File: src/rtl/quad_enc_decoder.sv
// Quadrature A/B/Z receive decoder: 2-flop sync, per-channel glitch filter, 4x decode, wrapping position.
// Optional velocity gate (signed counts per P_VEL_WIN clocks) is built only with QENC_VEL_EN defined.
module quad_enc_decoder #(
  parameter int P_CPR      = 3600,
  parameter int P_POS_W    = 12,
  parameter int P_FILT_LEN = 4,
  parameter int P_VEL_WIN  = 100000
) (
  input  logic               I_CLK_100MHZ,
  input  logic               I_RST,
  input  logic               I_ENC_A,
  input  logic               I_ENC_B,
  input  logic               I_ENC_Z,
  input  logic               I_POS_CLR,
  input  logic               I_ERR_CLR,
  output logic [P_POS_W-1:0] O_POS,
  output logic               O_DIR,
  output logic               O_STEP,
  output logic               O_ERR,
  output logic               O_IDX_SEEN,
  output logic [P_POS_W-1:0] O_IDX_POS
`ifdef QENC_VEL_EN
  ,
  output logic signed [P_POS_W+3:0] O_VEL
`endif
);

  typedef enum logic [1:0] {AB00 = 2'b00, AB01 = 2'b01, AB10 = 2'b10, AB11 = 2'b11} ab_t;

  localparam logic [3:0]         FILT_MAX = 4'(P_FILT_LEN - 1);
  localparam logic [P_POS_W-1:0] CPR_MAX  = P_POS_W'(P_CPR - 1);

  if (((1 << P_POS_W) < P_CPR) || (P_FILT_LEN < 1) || (P_FILT_LEN > 15) || (P_VEL_WIN < 1)) begin : g_bad_cfg
    $error("quad_enc_decoder: illegal parameter combination");
  end

  // Channel bit order: [0]=A, [1]=B, [2]=Z
  logic [2:0]      sync1_q, sync2_q, filt_q;
  logic [2:0][3:0] fcnt_q;
  logic            z_prev_q;

  always_ff @(posedge I_CLK_100MHZ) begin
    if (I_RST) begin
      sync1_q <= '0;
      sync2_q <= '0;
      filt_q  <= '0;
      fcnt_q  <= '0;
    end else begin
      sync1_q <= {I_ENC_Z, I_ENC_B, I_ENC_A};
      sync2_q <= sync1_q;
      for (int ch = 0; ch < 3; ch++) begin
        if (sync2_q[ch] == filt_q[ch]) begin
          fcnt_q[ch] <= '0;
        end else if (fcnt_q[ch] == FILT_MAX) begin
          filt_q[ch] <= sync2_q[ch];
          fcnt_q[ch] <= '0;
        end else begin
          fcnt_q[ch] <= fcnt_q[ch] + 4'd1;
        end
      end
    end
  end

  ab_t                state_q, state_d, ab_in;
  logic               inc, dec, illegal, z_rise;
  logic [P_POS_W-1:0] pos_q, pos_d, idx_pos_q, idx_pos_d;
  logic               dir_q, dir_d, step_q, step_d, err_q, err_d, idx_seen_q, idx_seen_d;

  assign ab_in  = ab_t'({filt_q[0], filt_q[1]});
  assign z_rise = filt_q[2] & ~z_prev_q;

  always_ff @(posedge I_CLK_100MHZ) begin
    if (I_RST) begin
      state_q    <= AB00;
      z_prev_q   <= 1'b0;
      pos_q      <= '0;
      dir_q      <= 1'b0;
      step_q     <= 1'b0;
      err_q      <= 1'b0;
      idx_seen_q <= 1'b0;
      idx_pos_q  <= '0;
    end else begin
      state_q    <= state_d;
      z_prev_q   <= filt_q[2];
      pos_q      <= pos_d;
      dir_q      <= dir_d;
      step_q     <= step_d;
      err_q      <= err_d;
      idx_seen_q <= idx_seen_d;
      idx_pos_q  <= idx_pos_d;
    end
  end

  always_comb begin
    state_d    = ab_in;
    inc        = 1'b0;
    dec        = 1'b0;
    pos_d      = pos_q;
    dir_d      = dir_q;
    step_d     = 1'b0;
    err_d      = err_q;
    idx_seen_d = idx_seen_q;
    idx_pos_d  = idx_pos_q;
    unique case (state_q)
      AB00: begin inc = (ab_in == AB10); dec = (ab_in == AB01); end
      AB10: begin inc = (ab_in == AB11); dec = (ab_in == AB00); end
      AB11: begin inc = (ab_in == AB01); dec = (ab_in == AB10); end
      AB01: begin inc = (ab_in == AB00); dec = (ab_in == AB11); end
      default: ;
    endcase
    illegal = ((state_q ^ ab_in) == 2'b11);
    // A clear drops any concurrent step entirely, including its direction
    if (I_POS_CLR) begin
      pos_d = '0;
    end else if (inc) begin
      pos_d  = (pos_q == CPR_MAX) ? '0 : pos_q + 1'b1;
      dir_d  = 1'b1;
      step_d = 1'b1;
    end else if (dec) begin
      pos_d  = (pos_q == '0) ? CPR_MAX : pos_q - 1'b1;
      dir_d  = 1'b0;
      step_d = 1'b1;
    end
    if (illegal)        err_d = 1'b1;
    else if (I_ERR_CLR) err_d = 1'b0;
    if (z_rise) begin
      idx_pos_d  = pos_d;
      idx_seen_d = 1'b1;
    end
  end

  assign O_POS      = pos_q;
  assign O_DIR      = dir_q;
  assign O_STEP     = step_q;
  assign O_ERR      = err_q;
  assign O_IDX_SEEN = idx_seen_q;
  assign O_IDX_POS  = idx_pos_q;

`ifdef QENC_VEL_EN
  localparam int                   VW       = P_POS_W + 4;
  localparam int                   GW       = (P_VEL_WIN > 1) ? $clog2(P_VEL_WIN) : 1;
  localparam logic [GW-1:0]        GATE_END = GW'(P_VEL_WIN - 1);
  localparam logic signed [VW-1:0] V_ONE    = VW'(1);
  localparam logic signed [VW-1:0] V_MAX    = {1'b0, {(VW-1){1'b1}}};
  localparam logic signed [VW-1:0] V_MIN    = {1'b1, {(VW-1){1'b0}}};

  logic [GW-1:0]        gate_q, gate_d;
  logic signed [VW-1:0] acc_q, acc_d, vel_q, vel_d;

  always_ff @(posedge I_CLK_100MHZ) begin
    if (I_RST) begin
      gate_q <= '0;
      acc_q  <= '0;
      vel_q  <= '0;
    end else begin
      gate_q <= gate_d;
      acc_q  <= acc_d;
      vel_q  <= vel_d;
    end
  end

  always_comb begin
    gate_d = gate_q + 1'b1;
    acc_d  = acc_q;
    vel_d  = vel_q;
    if (step_d && dir_d && (acc_q != V_MAX))  acc_d = acc_q + V_ONE;
    if (step_d && !dir_d && (acc_q != V_MIN)) acc_d = acc_q - V_ONE;
    // Window end: publish, then restart counting from this cycle's step
    if (gate_q == GATE_END) begin
      gate_d = '0;
      vel_d  = acc_q;
      acc_d  = !step_d ? '0 : (dir_d ? V_ONE : -V_ONE);
    end
  end

  assign O_VEL = vel_q;
`endif

endmodule

File: config.mk
export PLATFORM = ihp-sg13g2
export DESIGN_NAME = quad_enc_decoder
export DESIGN_NICKNAME = d
export VERILOG_FILES = /design/src/rtl/quad_enc_decoder.sv
export SDC_FILE = /design/constraint.sdc
export NUM_CORES = 1
export LEC_CHECK = 0
export BUFFER_PORTS_ARGS = -buffer_cell sg13g2_buf_2
export CAP_MARGIN = 20
export CORE_MARGIN = 20
export CORE_UTILIZATION = 25
export CTS_BUF_LIST = sg13g2_buf_4 sg13g2_buf_8
export DETAILED_ROUTE_END_ITERATION = 6
export PLACE_DENSITY_LB_ADDON = 0.3
export SLEW_MARGIN = 20
export SYNTH_ARGS = -nofsm -noshare
export SYNTH_HDL_FRONTEND = slang
export SYNTH_SLANG_ARGS = --single-unit
File: constraint.sdc
create_clock -name I_CLK_100MHZ -period 1.39 [get_ports I_CLK_100MHZ]
set_input_delay 0.2085 -clock I_CLK_100MHZ [delete_from_list [all_inputs] [get_ports I_CLK_100MHZ]]
set_output_delay 0.2085 -clock I_CLK_100MHZ [all_outputs]
set_load 0.02 [all_outputs]
# Word-level counts from Yosys, hierarchy flattened
# Cells that the tools add are included.
[classes] add_sub_neg=5 n_eq_ne=14 n_mux=13 n_bitwise=7 reduce_logical=13
[ops] cell="$mux W12" count=5
[ops] cell="$add A12 B1 Y12 const B" count=1
[ops] cell="$add A4 B1 Y4 const B" count=3
[ops] cell="$eq A12 B12 Y1 const B" count=1
[ops] cell="$eq A4 B2 Y1 const B" count=3
[ops] cell="$logic_not A12 Y1" count=1
[ops] cell="$sub A12 B1 Y12 const B" count=1
[ops] cell="$eq A2 B2 Y1 const B" count=5
[ops] cell="$reduce_or A3 Y1" count=3
[ops] cell="$pmux W1 S4" count=2
[ops] cell="$reduce_and A2 Y1" count=4
[ops] cell="$mux W1" count=6
[ops] cell="$not A1 Y1" count=5
[ops] cell="$eq A2 B1 Y1 const B" count=2
[ops] cell="$logic_not A2 Y1" count=2
[ops] cell="$reduce_bool A2 Y1" count=2
[ops] cell="$eq A1 B1 Y1" count=3
[ops] cell="$reduce_or A2 Y1" count=1
[ops] cell="$xor A2 B2 Y2" count=1
[ops] cell="$and A1 B1 Y1" count=1
[totals] regBits=52 input_bits=7 output_inout_bits=28

# Logic depth before layout (Yosys ltp)
# Gate-level depths: netlist of the first run.
[logic_depth] depth_word=5 depth_mapped=7 mapped_depth_nobuf=5

# Worst setup path before layout of the first run
# No wires, ideal clock.
[synth_timing] path_kind="reg2reg" start="register pos_q[6], in the netlist O_POS[6]" end="register idx_pos_q[9], in the netlist O_IDX_POS[9]" setup_ns=0.125 arrival_time_ns=1.154 required_time_ns=1.265 setup_slack_ns=0.112 stages_incl_launch_ff=8 path_cell_list="dfrbpq_1 > buf_8 > or4_2 > buf_8 > nor4_2 > nor3_2 > a221oi_1 > o21ai_1"
[synth_between] elab_chain_len=5 word_cells_on_any_way=9 cone_classes="add/sub: 2; eq/ne: 1; mux: 5; reduce/logical: 1"
[synth_rtl] item="from (decl)" line="66" rtl="logic [P_POS_W-1:0] pos_q, pos_d, idx_pos_q, idx_pos_d;"
[synth_rtl] item="from (signal assigned)" line="85" rtl="pos_q <= pos_d;"
[synth_rtl] item="$sub A12 B1 Y12 / $logic_not A12 Y1 (equally long branches)" line="120" rtl="pos_d = (pos_q == '0) ? CPR_MAX : pos_q - 1'b1;"
[synth_rtl] item="$mux W12" line="120"
[synth_rtl] item="$mux W12" line="119" rtl="end else if (dec) begin"
[synth_rtl] item="$mux W12 (*)" line="115" rtl="end else if (inc) begin"
[synth_rtl] item="$mux W12 (*)" line="113" rtl="if (I_POS_CLR) begin"
[synth_rtl] item="to (signal assigned)" line="90" rtl="idx_pos_q <= idx_pos_d;"
[synth_rtl] item="to (decl)" line="66"
# Every way passes the cells marked *; elsewhere a longest branch is shown, timed or not.
# A chain may end at the register's enable or synchronous reset.

# Final worst setup path of the first run
[layout_timing] start="register state_q[0]" end="register idx_pos_q[5], in the netlist O_IDX_POS[5]"
[layout_between] elab_chain_len=5 word_cells_on_any_way=9 cone_classes="eq/ne: 3; mux: 5; reduce/logical: 1"
[layout_rtl] item="from (decl)" line="64" rtl="ab_t state_q, state_d, ab_in;"
[layout_rtl] item="from (signal assigned)" line="83" rtl="state_q <= state_d;"
[layout_rtl] item="$eq A2 B1 Y1 (tied with other cells)" line="104" rtl="unique case (state_q)"
[layout_rtl] item="$pmux W1 S4" line="104"
[layout_rtl] item="$mux W12" line="119"
[layout_rtl] item="$mux W12 (*)" line="115"
[layout_rtl] item="$mux W12 (*)" line="113"
# Marked as above.

==> results of run 1 <==
## registers in the layout (all words and copies together) (netlist names)
register and count:
O_DIR 1, O_ERR 1, O_IDX_POS 12, O_IDX_SEEN 1, O_POS 12, O_STEP 1, fcnt_q 12, filt_q 3
state_q 2, sync1_q 3, sync2_q 3, z_prev_q 1
## stage by stage
stage / power (W) / util / worst slack [ns] / cells
after floorplan: 0.00209 / - / 0.112 / 329
after global placement: 0.00211 / 0.294 / 0.130 / 378
after detailed placement: 0.00211 / 0.294 / 0.105 / 378
after CTS: 0.00297 / 0.307 / 0.0817 / 391
after global routing: 0.00304 / 0.309 / 0.00871 / 396
final: 0.00295 / 0.309 / 0.120 / 396
## worst reg2reg max path: cells and delay by family (launching register included)
family	cells	stage delay, ns
compound gates	3	0.35
xor+xnor	1	0.16
buf+inv	1	0.13
flops	1	0.21
simple gates	1	0.29
## cell type report
class,instances,area (sq um),share of cell area
Sequential cell,52,2550,0.435
Multi-Input combinational cell,200,2070,0.354
Timing Repair Buffer,65,546,0.0932
Tie cell,52,377,0.0644
Clock buffer,9,212,0.0362
Inverter,14,76.2,0.0130
Clock inverter,4,21.8,0.00372
## Yosys cell counts, types with 2 or more instances
| master | n |
|---|---|
| and2_1 | 5 |
| nand2_1 | 17 |
| a21oi_1 | 17 |
| inv_1 | 14 |
| buf_8 | 5 |
| o21ai_1 | 17 |
| nor2b_1 | 15 |
| or2_1 | 2 |
| nor3_1 | 16 |
| buf_4 | 2 |
| or2_2 | 2 |
| xnor2_1 | 19 |
| a221oi_1 | 5 |
| nand3_1 | 8 |
| xor2_1 | 9 |
| nand2b_1 | 2 |
| nor4_1 | 6 |
| nor4_2 | 3 |
| mux2_1 | 3 |
| nor2_1 | 30 |
| a22oi_1 | 8 |
| or4_1 | 3 |
| nand4_1 | 5 |
| buf_1 | 4 |
| dfrbpq_1 | 52 |
## path summary, 6_finish.rpt
kind,end,cells past startpoint,slack [ns]
hold / removal,sync1_q[0],2,0.18
hold reg to reg,sync2_q[1],1,0.26
setup reg to reg,O_IDX_POS[5],6,0.12
setup / recovery,O_IDX_POS[5],6,0.12
## cell families after synthesis
| group | synth area share |
|---|---|
| mux | 0.0112 |
| compound gates | 0.0986 |
| other cells | 0.00149 |
| buf+inv | 0.0518 |
| flops | 0.523 |
| xor+xnor | 0.0834 |
| simple gates | 0.231 |
## layer usage
metal / share of wire / track usage / up-vias
Metal5: 0.0012 / 0 / -
Metal3: 0.45 / 0.0705 / 40
Metal4: 0.015 / 0 / 2
Metal1: - / - / 1185
Metal2: 0.54 / 0.0905 / 958
## power groups by stage
stage          Sequential (W)  Clock, W  Combinational [W]
3_5_place_dp          0.00206         0          0.0000495
4_1_cts               0.00204  0.000886          0.0000498
2_1_floorplan         0.00206         0          0.0000332
5_1_grt               0.00204  0.000943          0.0000596
6_report              0.00204  0.000858          0.0000505
3_3_place_gp          0.00206         0          0.0000492
## repair_timing
item,CTS,global route
setup buffers,0,5
endpoints found under the setup margin,0,5
gates resized for setup,0,3
==> impl_metrics.toml, run 1 <==
[status]
status = "completed"

[timing]
slew_violations = 0
fin_tns_setup_ns = 0
final_hold_viol_count = 0
slew_headroom = 0.882
setup_viol_count_final = 0
holdWs_ns = 0.183
fin_skew_ns = 0.00676
layout_min_cycle_time_ns = 1.27
drv_fanout = 0
period_share = 0.914
max_slew.worst_pin.slew_ns = 0.297
timing.fmax_mhz = 787
rsz0062_at_grt = "no"

[die]
dieArea_sq_um = 32300
tap-cell-count = 0
dieWidth_microns = 180
fp.dieH_microns = 180
start_util = 0.257
io_pins = 35
row_count = 36
fp.coreArea_sq_um = 18900

[route]
drt_wl_total_microns = 8970
dr_wl_metal4_microns = 131
drc = 0
vias = 2185
final_antenna_net_count = 0
drtIter0Drc = 117
routedWlPerCell_microns = 22.6
vias_per_cell = 5.52
firstDrtPassIters = 4
metal3_length_microns = 4020
metal2_length_microns = 4800

[critical_path]
cp_common_cell = "o21ai_1"
path_delay_family = "compound AO/OA/AOI/OAI gates"
critPathArrivalTime_ns = 1.31
path_max_fanout = 5
cpMaxStageDelayCell = "or4_1"
crit_path_max_incr_delay_ns = 0.29
r2r_start = "state_q[0]"
path_class = "register to register"
crit_required_ns = 1.43
crit_start = "state_q[0]"
crit_path_start_kind = "register"
crit_chain = "xor2_1, buf_2, or4_1, o21ai_1, a21oi_1, o21ai_1"
cp-end-kind = "register"
critPathBufInv = 1

[layout]
final_cell_mix = "tiehi (52), dfrbpq_1 (50), buf_2 (37)"
n_antenna_cell = 0
areaGrowthSynthToFinish_pct = 20.2
num-nets-final = 401
final_common_cell = "tiehi"
fillCellCount = 1283
drive_above_1_share = 0.149
postLayoutCellArea_sq_um = 5860

[clocking]
hold_buffers = 0
cts_tree = "done"
cts_sinks = 52
clock-root-buffer = "buf_8"
htreeDepth = 3
tritoncts.num_buffers = 9
clock_path_buffers = 2
clock_latency_ns = 0.18
clk_pin_slew_ns = 0.03

[place]
port_buffers = 34
gp_congestion = 0.473
place_area_sq_um = 5570
place_hpwl_microns = 7110

[yosys]
synth-seq-cells = 52
syn_area_per_cell_sq_um = 17.5
yosysSeqAreaShare = 0.523
syn_inst = 278
synth_flop_cell = "dfrbpq_1"
yosys.area.top_type_share = 0.523
synth_area_leaders = "dfrbpq_1 (52%), xnor2_1 (5.7%), nor2_1 (4.5%)"
ys_warn_count = 1
syn-cell-area_sq_um = 4870
synth_cell_types = 34
synth_area_leader_cell = "dfrbpq_1"

[pwr]
power_frac_comb = 0.017
clkPwrFrac = 0.291
p_per_area_nw_per_um2 = 503
switching_share = 0.140
p_leak_nw = 834
p_switching_w = 0.000411
p_int_w = 0.00253
pwr-share-seq = 0.692
ir_drop_v = 0.00352

[grt]
first_global_vias = 2351
grt_pass1_wl_microns = 14300
grt_max_degree = 9
track_usage = 0.0398
antenna_found_initial = 0
grt-ovfl-total = 0

[job]
maxCapViolations = 0

[min_path]
hp-start = "I_ENC_A"
hp-class = "primary input to register"
Note: power is estimated with default switching activity, not from simulation.
==> inputs of run 2 (changes only) <==
--- a/config.mk
+++ b/config.mk
@@ -8,7 +8,7 @@
 export BUFFER_PORTS_ARGS = -buffer_cell sg13g2_buf_2
 export CAP_MARGIN = 20
 export CORE_MARGIN = 20
-export CORE_UTILIZATION = 25
+export CORE_UTILIZATION = 40
 export CTS_BUF_LIST = sg13g2_buf_4 sg13g2_buf_8
 export DETAILED_ROUTE_END_ITERATION = 6
 export PLACE_DENSITY_LB_ADDON = 0.3
==> impl_metrics.toml, run 2 (synthesis gave the netlist of run 1 again) <==
[status]
status = "completed"

[clocking]
cts_sinks = 52
tritoncts.num_buffers = 9
cts_tree = "done"
htreeDepth = 3
clock-root-buffer = "buf_4"
clock_latency_ns = 0.24
clk_pin_slew_ns = 0.05
clock_path_buffers = 2

[layout]
areaGrowthSynthToFinish_pct = 18.2
layout.cells.non_filler = 396
drive_above_1_share = 0.136
num-nets-final = 401
n_antenna_cell = 0
fillCellCount = 692
final_cell_mix = "dfrbpq_1 (52), tiehi (52), buf_2 (35)"

[place]
place_hpwl_microns = 6680
gp_congestion = 0.481
dp.cells = 378
port_buffers = 34

[timing]
slew_violations = 0
layout_min_cycle_time_ns = 1.28
holdWs_ns = 0.123
fin_skew_ns = 0.00826
rsz0062_at_grt = "yes"
period_share = 0.920
setup_viol_count_final = 0
drv_fanout = 0
timing.fmax_mhz = 782
final_hold_viol_count = 0
max_slew.worst_pin.slew_ns = 0.255
slew_headroom = 0.898

[job]
maxCapViolations = 0

[pwr]
switching_share = 0.138
p_leak_nw = 385
clkPwrFrac = 0.217
p_switching_w = 0.000367
p_int_w = 0.00229
ir_drop_v = 0.00499
pwr-share-seq = 0.764
p_per_area_nw_per_um2 = 461
power_frac_comb = 0.019

[critical_path]
critPathArrivalTime_ns = 1.38
path_max_fanout = 6
crit_path_start_kind = "register"
cp-end-kind = "register"
r2r_slack_ns = 0.11
crit_required_ns = 1.49
path_class = "register to register"

[route]
dr_wl_metal4_microns = 207
metal3_length_microns = 3580
routedWlPerCell_microns = 21.3
drt_wl_total_microns = 8440
vias_per_cell = 5.42
firstDrtPassIters = 4
drtIter0Drc = 148
drc = 0
metal2_length_microns = 4650
vias = 2146
final_antenna_net_count = 0

[min_path]
hp-class = "primary input to register"

[grt]
antenna_found_initial = 0
first_global_vias = 2168
grt-ovfl-total = 0
track_usage = 0.0530
grt_max_degree = 9
grt_pass1_wl_microns = 13400

[die]
io_pins = 35
start_util = 0.419
tap-cell-count = 0
fp.dieH_microns = 150
dieArea_sq_um = 22600
dieWidth_microns = 150
row_count = 28
fp.coreArea_sq_um = 11600
-- run 2: final timing paths --
| kind | start | end | cells after the start |
|---|---|---|---|
| worst min-delay path | I_ENC_A | sync1_q[0] | 2 |
| worst max register to register | filt_q[1] | O_IDX_POS[10] | 6 |
| worst min register to register | sync1_q[2] | sync2_q[2] | 1 |
| worst max-delay path | filt_q[1] | O_IDX_POS[10] | 6 |
-- run 2: layout make-up --
cell class                      count  area (sq um)  share of cell area
Timing Repair Buffer               65           535              0.0929
Sequential cell                    52          2550               0.442
Inverter                           14          76.2              0.0132
Clock inverter                      4          21.8             0.00378
Clock buffer                        9           131              0.0227
Tie cell                           52           377              0.0655
Multi-Input combinational cell    200          2070               0.360
-- run 2: through the flow --
step / setup TNS [ns] / setup WS, ns / instance area (sq um) / utilization / power [W]
floorplan: 0 / 0.112 / 5240 / - / 0.00209
global placement: 0 / 0.138 / 5570 / 0.478 / 0.00211
detailed placement: 0 / 0.130 / 5570 / 0.478 / 0.00211
CTS: 0 / 0.0975 / 5720 / 0.492 / 0.00268
global route: -0.0121 / -0.0121 / 5760 / 0.495 / 0.00274
finish: 0 / 0.111 / 5760 / 0.495 / 0.00265
-- run 2: routing by layer --
metal   share of wire  up-vias  global-route usage
Metal1              -     1183                   -
Metal2           0.55      930               0.133
Metal3           0.42       33              0.0847
Metal4          0.025        0                   0
Metal5              0        -                   0
-- run 2: critical path, stage by stage, from the launching register on --
cell	delay, ns
dfrbpq_1	0.22
xnor2_1	0.19
buf_1	0.12
or4_1	0.29
nor4_2	0.11
o21ai_1	0.11
o21ai_1	0.12
-- run 2: power groups by stage --
| stage | clock network, W | logic, W | registers (W) |
|---|---|---|---|
| 2_1_floorplan | 0 | 0.0000332 | 0.00206 |
| 3_3_place_gp | 0 | 0.0000488 | 0.00206 |
| 3_5_place_dp | 0 | 0.0000490 | 0.00206 |
| 4_1_cts | 0.000607 | 0.0000491 | 0.00203 |
| 5_1_grt | 0.000659 | 0.0000590 | 0.00202 |
| 6_report | 0.000575 | 0.0000503 | 0.00203 |
-- run 2: what timing repair did --
item,4_1_cts,5_1_grt
setup buffers,0,5
resized for setup,0,1
hold buffers,0,0
setup endpoints to repair,0,8
hold endpoints to repair,0,0
